**config.mk**
```make
export PLATFORM = ihp-sg13g2
export DESIGN_NAME = match_sequencer
export DESIGN_NICKNAME = d
export VERILOG_FILES = /design/src/rtl/game_pkg.sv /design/src/rtl/frame_edge_detect.sv /design/src/rtl/match_sequencer.sv
export SDC_FILE = /design/constraint.sdc
export NUM_CORES = 1
export LEC_CHECK = 0
export ABC_AREA = 1
export BUFFER_PORTS_ARGS = -buffer_cell sg13g2_buf_4
export CAP_MARGIN = 0
export CORE_UTILIZATION = 29
export CTS_BUF_LIST = sg13g2_buf_8 sg13g2_buf_16
export DETAILED_ROUTE_END_ITERATION = 7
export PLACE_DENSITY = 0.47
export SYNTH_ARGS = -nofsm -noshare
export SYNTH_HDL_FRONTEND = slang
export SYNTH_SLANG_ARGS = --single-unit
```
**constraint.sdc**
```tcl
create_clock -name frame_clk -period 1.4 [get_ports frame_clk]
set_input_delay 0.28 -clock frame_clk [delete_from_list [all_inputs] [get_ports frame_clk]]
set_output_delay 0.28 -clock frame_clk [all_outputs]
set_load 0.005 [all_outputs]
```
**src/rtl/game_pkg.sv**
```systemverilog
// Shared match/game definitions: state and winner encodings, widths, keycodes.
package game_pkg;

  localparam int unsigned STATE_W  = 3;
  localparam int unsigned SCORE_W  = 4;
  localparam int unsigned KEY_W    = 8;
  localparam int unsigned FREEZE_W = 8;
  localparam int unsigned RESET_W  = 4;
  localparam int unsigned TIME_W   = 12;

  typedef enum logic [STATE_W-1:0] {
    MS_IDLE   = 3'd0,
    MS_RRESET = 3'd1,
    MS_PLAY   = 3'd2,
    MS_HIT    = 3'd3,
    MS_OVER   = 3'd4
  } match_state_t;

  localparam logic [STATE_W-1:0] ST_IDLE   = MS_IDLE;
  localparam logic [STATE_W-1:0] ST_RRESET = MS_RRESET;
  localparam logic [STATE_W-1:0] ST_PLAY   = MS_PLAY;
  localparam logic [STATE_W-1:0] ST_HIT    = MS_HIT;
  localparam logic [STATE_W-1:0] ST_OVER   = MS_OVER;

  typedef enum logic [1:0] {
    WIN_NONE = 2'b00,
    WIN_P1   = 2'b01,
    WIN_P2   = 2'b10,
    WIN_DRAW = 2'b11
  } winner_t;

  // USB HID keycodes shared with shot detection
  localparam logic [KEY_W-1:0] KEY_SPACE = 8'h2C;
  localparam logic [KEY_W-1:0] KEY_RIGHT = 8'h4F;
  localparam logic [KEY_W-1:0] KEY_LEFT  = 8'h50;
  localparam logic [KEY_W-1:0] KEY_DOWN  = 8'h51;
  localparam logic [KEY_W-1:0] KEY_UP    = 8'h52;
  localparam logic [KEY_W-1:0] KEY_I     = 8'h0C;
  localparam logic [KEY_W-1:0] KEY_J     = 8'h0D;
  localparam logic [KEY_W-1:0] KEY_K     = 8'h0E;
  localparam logic [KEY_W-1:0] KEY_L     = 8'h0F;

  function automatic logic [1:0] winner_of(input logic [SCORE_W-1:0] s1,
                                           input logic [SCORE_W-1:0] s2,
                                           input logic [SCORE_W-1:0] win);
    logic p1_won;
    logic p2_won;
    p1_won = (s1 == win);
    p2_won = (s2 == win);
    case ({p2_won, p1_won})
      2'b01:   winner_of = WIN_P1;
      2'b10:   winner_of = WIN_P2;
      2'b11:   winner_of = WIN_DRAW;
      default: winner_of = WIN_NONE;
    endcase
  endfunction

endpackage

```
**src/rtl/frame_edge_detect.sv**
```systemverilog
// One-bit rising-edge detector on the frame strobe; history updates every frame.
module frame_edge_detect (
  input  logic frame_clk,
  input  logic reset_ah,
  input  logic sig_i,
  output logic rise_c
);

  logic prev_q;

  always_ff @(posedge frame_clk or posedge reset_ah) begin
    if (reset_ah) prev_q <= 1'b0;
    else          prev_q <= sig_i;
  end

  assign rise_c = sig_i & ~prev_q;

endmodule

```
**src/rtl/match_sequencer.sv**
```systemverilog
// Match-level controller: scores, round restarts and gameplay freeze on the frame strobe.
// Define MATCH_ROUND_TIMER_EN to add the per-round PLAY time limit driving time_left.
module match_sequencer
  import game_pkg::*;
#(
  parameter logic [SCORE_W-1:0]  WIN_SCORE     = 4'd9,
  parameter logic [FREEZE_W-1:0] FREEZE_FRAMES = 8'd60,
  parameter logic [RESET_W-1:0]  RESET_FRAMES  = 4'd2,
  parameter logic [KEY_W-1:0]    START_KEY     = KEY_SPACE
`ifdef MATCH_ROUND_TIMER_EN
  ,
  parameter logic [TIME_W-1:0]   ROUND_FRAMES  = 12'd1800
`endif
) (
  input  logic               frame_clk,
  input  logic               reset_ah,
  input  logic               hit_p1,
  input  logic               hit_p2,
  input  logic [KEY_W-1:0]   keycode,
  output logic               round_reset,
  output logic               freeze,
  output logic [SCORE_W-1:0] score_p1,
  output logic [SCORE_W-1:0] score_p2,
  output logic [1:0]         winner,
  output logic [STATE_W-1:0] state,
  output logic [TIME_W-1:0]  time_left
);

  logic p1_rise_c, p2_rise_c, start_c, key_match_c;

  logic [STATE_W-1:0]  state_q, state_d;
  logic [RESET_W-1:0]  rst_cnt_q, rst_cnt_d;
  logic [FREEZE_W-1:0] frz_cnt_q, frz_cnt_d;
  logic [SCORE_W-1:0]  score_p1_q, score_p1_d, score_p2_q, score_p2_d;
  logic [1:0]          winner_q, winner_d;
  logic                round_reset_q, round_reset_d;
  logic                freeze_q, freeze_d;
`ifdef MATCH_ROUND_TIMER_EN
  logic [TIME_W-1:0]   time_q, time_d;
`endif

  assign key_match_c = (keycode == START_KEY);

  frame_edge_detect u_edge_p1 (.frame_clk(frame_clk), .reset_ah(reset_ah), .sig_i(hit_p1),      .rise_c(p1_rise_c));
  frame_edge_detect u_edge_p2 (.frame_clk(frame_clk), .reset_ah(reset_ah), .sig_i(hit_p2),      .rise_c(p2_rise_c));
  frame_edge_detect u_edge_st (.frame_clk(frame_clk), .reset_ah(reset_ah), .sig_i(key_match_c), .rise_c(start_c));

  // Next-state and registered-output decode; counters reload on state entry.
  always_comb begin
    state_d    = state_q;
    rst_cnt_d  = rst_cnt_q;
    frz_cnt_d  = frz_cnt_q;
    score_p1_d = score_p1_q;
    score_p2_d = score_p2_q;
    winner_d   = winner_q;
`ifdef MATCH_ROUND_TIMER_EN
    time_d     = time_q;
`endif

    case (state_q)
      ST_IDLE: begin
        if (start_c) begin
          state_d   = ST_RRESET;
          rst_cnt_d = RESET_FRAMES - 4'd1;
        end
      end
      ST_RRESET: begin
        if (rst_cnt_q == '0) begin
          state_d = ST_PLAY;
`ifdef MATCH_ROUND_TIMER_EN
          time_d  = ROUND_FRAMES;
`endif
        end else begin
          rst_cnt_d = rst_cnt_q - 4'd1;
        end
      end
      ST_PLAY: begin
`ifdef MATCH_ROUND_TIMER_EN
        if (time_q != '0) time_d = time_q - 12'd1;
`endif
        if (p1_rise_c || p2_rise_c) begin
          state_d   = ST_HIT;
          frz_cnt_d = FREEZE_FRAMES - 8'd1;
          if (p2_rise_c && (score_p1_q < WIN_SCORE)) score_p1_d = score_p1_q + 4'd1;
          if (p1_rise_c && (score_p2_q < WIN_SCORE)) score_p2_d = score_p2_q + 4'd1;
        end
`ifdef MATCH_ROUND_TIMER_EN
        // A hit on the expiry frame takes priority over the timeout
        else if (time_q <= 12'd1) begin
          state_d   = ST_RRESET;
          rst_cnt_d = RESET_FRAMES - 4'd1;
        end
`endif
      end
      ST_HIT: begin
        if (frz_cnt_q == '0) begin
          if ((score_p1_q == WIN_SCORE) || (score_p2_q == WIN_SCORE)) begin
            state_d  = ST_OVER;
            winner_d = winner_of(score_p1_q, score_p2_q, WIN_SCORE);
          end else begin
            state_d   = ST_RRESET;
            rst_cnt_d = RESET_FRAMES - 4'd1;
          end
        end else begin
          frz_cnt_d = frz_cnt_q - 8'd1;
        end
      end
      ST_OVER: begin
        if (start_c) begin
          state_d    = ST_RRESET;
          rst_cnt_d  = RESET_FRAMES - 4'd1;
          score_p1_d = '0;
          score_p2_d = '0;
          winner_d   = WIN_NONE;
        end
      end
      default: state_d = ST_IDLE;
    endcase

    round_reset_d = (state_d == ST_RRESET);
    freeze_d      = (state_d != ST_PLAY);
  end

  always_ff @(posedge frame_clk or posedge reset_ah) begin
    if (reset_ah) begin
      state_q       <= ST_IDLE;
      rst_cnt_q     <= '0;
      frz_cnt_q     <= '0;
      score_p1_q    <= '0;
      score_p2_q    <= '0;
      winner_q      <= WIN_NONE;
      round_reset_q <= 1'b0;
      freeze_q      <= 1'b1;
`ifdef MATCH_ROUND_TIMER_EN
      time_q        <= '0;
`endif
    end else begin
      state_q       <= state_d;
      rst_cnt_q     <= rst_cnt_d;
      frz_cnt_q     <= frz_cnt_d;
      score_p1_q    <= score_p1_d;
      score_p2_q    <= score_p2_d;
      winner_q      <= winner_d;
      round_reset_q <= round_reset_d;
      freeze_q      <= freeze_d;
`ifdef MATCH_ROUND_TIMER_EN
      time_q        <= time_d;
`endif
    end
  end

  assign state       = state_q;
  assign round_reset = round_reset_q;
  assign freeze      = freeze_q;
  assign score_p1    = score_p1_q;
  assign score_p2    = score_p2_q;
  assign winner      = winner_q;
`ifdef MATCH_ROUND_TIMER_EN
  assign time_left   = time_q;
`else
  assign time_left   = '0;
`endif

endmodule

```
==> results.py <==
metrics = {
    "global_route": {
        "tot_gr_track_use_pct": 4.37,
        "grt_first_pass_wirelength_um": 8740,
        "grt_pass1_vias": 1512,
        "grt_max_degree": 9,
        "globalRouteOverflowTotal": 0,
        "grt_antenna_before_repair": 0,
    },
    "min_path": {
        "timing.hold.worst.class": "in -> reg",
        "holdPathStages": 1,
    },
    "layout": {
        "most_common_cell_after_layout_fill_and_taps_aside": "sg13g2_nand2_1",
        "area_growth_pct": 23.6,
        "fraction_of_final_layout_cells_with_drive_strength_greater_than_1_pct": 16.7,
        "layout.cells.most_common_list": "41 x sg13g2_nand2_1, 32 x sg13g2_inv_1, 30 x sg13g2_dfrbpq_1, 26 x sg13g2_o21ai_1, 26 x sg13g2_buf_4",
        "final_area_mm2": 0.00368,
        "antenna-diode-count": 0,
        "nets": 282,
        "final_core_utilization_pct": 37.1,
    },
    "setup_path": {
        "timing.critical_path.required_ns": 1.45,
        "arrival_ns": 1.28,
        "worst_setup_path_start_kind": "flop",
        "endpoint_kind": "flop",
        "reg2reg_depth": 9,
        "critical_path.max_fanout": 6,
        "setup.worst_path.class": "reg -> reg",
    },
    "clock_network": {
        "worstSkewPairLatency_ns": 0.17,
        "hold_buffers": 0,
        "bufs_on_longest_clock_path": 2,
        "cts.clk_slew.worst_paths_ns": 0.02,
        "cts_root_buf": "sg13g2_buf_8",
        "cts_num_sinks": 30,
        "cts_buf_count": 9,
        "htree_levels": 3,
        "cts_setup_buffers": 0,
        "cts-resized-gates": 0,
        "cts_tree": "done",
    },
    "timing": {
        "final_period_minus_worst_setup_slack_ns": 1.22,
        "fin_setup_tns_ns": 0,
        "rsz0062_at_grt": "no",
        "fmaxAchievable_mhz": 817,
        "timing.final.hold_violations": 0,
        "clock-skew-final_ns": 0.00202,
        "maxSlewViolCount": 0,
        "report.final.setup_viol": 0,
        "timing.slew.headroom_pct": 89.3,
        "max_slew.worst_pin.slew_ns": 0.269,
        "drv_fanout": 0,
        "min_period_over_period_pct": 87.4,
    },
    "logic_synthesis": {
        "synthFlopType": "sg13g2_dfrbpq_1",
        "post_synthesis_area_per_instance_um2": 13.7,
        "synthesis.yosys.warnings": 1,
        "seq_area_frac_synth_pct": 49.4,
        "syn_area_mm2": 0.00298,
        "ys_seq_elements": 30,
        "syn-instance-count": 218,
        "synth_cell_types": 22,
    },
    "place": {
        "finalWeightedCongestion": 0.474,
        "detailed_place.area_mm2": 0.00346,
        "dpl.hpwl_um": 4230,
        "placement.io_buffers": 26,
    },
    "floorplan": {
        "n_taps": 0,
        "die_area_mm2": 0.0186,
        "chipWidth_um": 136,
        "row_count": 26,
        "core_region_area_mm2": 0.00991,
        "die_h_um": 136,
        "initial_utilization_pct": 30.1,
        "pin_count": 39,
    },
    "power_and_ir_drop": {
        "irDropWorstVdd_mv": 14.0,
        "power.density_cell_area_mw_per_mm2": 954,
        "p_leak_uw": 0.400,
    },
    "drt": {
        "vias_per_cell": 5.36,
        "firstDrtPassIters": 4,
        "via_total_after_detailed_routing": 1448,
        "drt_drc_violations_left": 0,
        "routed_wirelength_um": 5410,
        "routed-wl-metal3_um": 2670,
        "avgRoutedWirePerCell_um": 20.0,
        "detail_route.wirelength.metal2_um": 2670,
        "drtIter0Drc": 59,
        "detail-route-antenna-nets": 0,
        "route.metal4.wl_um": 60,
    },
    "job": {
        "max-cap-violations": 0,
    },
    "status": {
        "status": "finished, final reports clean",
    },
}
cell type report:
class,instances,area (um^2)
clock buffer,9,212
multi-input combinational,141,1210
timing repair buffer,44,508
tie,12,87.1
fill,678,6230
clock inverter,2,10.9
inverter,32,178
sequential,30,1470
critical path: stages, from the launching register on:
cell and delay [ns]:
sg13g2_dfrbpq_1 0.21, sg13g2_nor2_2 0.08, sg13g2_nand3_1 0.13, sg13g2_nor3_2 0.11, sg13g2_nand3_1 0.15, sg13g2_nand2_2 0.09, sg13g2_nand2_2 0.08, sg13g2_buf_1 0.14
sg13g2_o21ai_1 0.06, sg13g2_nand2_1 0.05
Yosys cell counts (4+ instances only):
| cell type | instances | area (um^2) |
|---|---|---|
| sg13g2_nand3_1 | 8 | 72.6 |
| sg13g2_buf_1 | 13 | 94.3 |
| sg13g2_dfrbpq_1 | 30 | 1470 |
| sg13g2_inv_1 | 30 | 163 |
| sg13g2_a21oi_1 | 16 | 145 |
| sg13g2_o21ai_1 | 26 | 236 |
| sg13g2_nor2_1 | 23 | 167 |
| sg13g2_nand4_1 | 5 | 54.4 |
| sg13g2_nand2b_1 | 6 | 54.4 |
| sg13g2_nand2_1 | 41 | 298 |
| sg13g2_nand2_2 | 4 | 43.5 |
routing by layer:
metal	vias to the layer above	global-route usage [%]	share of wire [%]
Metal1	800	-	-
Metal2	627	10.4	49
Metal3	19	7.43	49
Metal4	2	0	1.1
Metal5	-	0	0.019
path summary, 6_finish.rpt:
path                                               start  slack [ns]                          to
max in group asynchronous                       reset_ah        0.64    frz_cnt_q[1]$_DFFE_PP0P_
min in group asynchronous                       reset_ah        0.46  u_edge_p1.prev_q$_DFF_PP0_
worst min-delay path                              hit_p1        0.20  u_edge_p1.prev_q$_DFF_PP0_
worst max register to register  frz_cnt_q[0]$_DFFE_PP0P_        0.18    frz_cnt_q[4]$_DFFE_PP0P_
worst max-delay path            frz_cnt_q[0]$_DFFE_PP0P_        0.18    frz_cnt_q[4]$_DFFE_PP0P_
worst min register to register  frz_cnt_q[7]$_DFFE_PP0P_        0.28    frz_cnt_q[7]$_DFFE_PP0P_
registers in the layout, indices dropped and copies added (netlist names):
signal	cells
rst_cnt_q	4
freeze	1
u_edge_p1.prev_q	1
frz_cnt_q	8
score_p2	4
winner	2
state	3
round_reset	1
u_edge_st.prev_q	1
u_edge_p2.prev_q	1
score_p1	4
metrics by stage:
stage	cells	setup slack, ns	hold slack (ns)	power (uW)
floorplan	229	0.262	0.249	2380
global placement	259	0.0671	0.264	2820
detailed placement	259	0.0556	0.267	2810
CTS	270	0.155	0.192	3550
global route	270	0.0223	0.185	3760
finish	270	0.176	0.201	3510
power breakdown:
group          total (uW)  switching, uW  internal (uW)
clock                 726            252            474
combinational        1040            574            469
sequential           1740            165           1580
logic make-up (layout without fill, tap and decap cells):
logic type,count (synthesis),in the layout,share of synthesized area (%)
AOI/OAI and AO/OA,44,44,13.7
xor gates and xnor gates,2,2,0.975
buffers and inverters,46,87,9.63
DFF,30,30,49.4
other,1,12,0.244
and+or+nand+nor,95,95,26.1
Power figures use the tool's default switching activity.
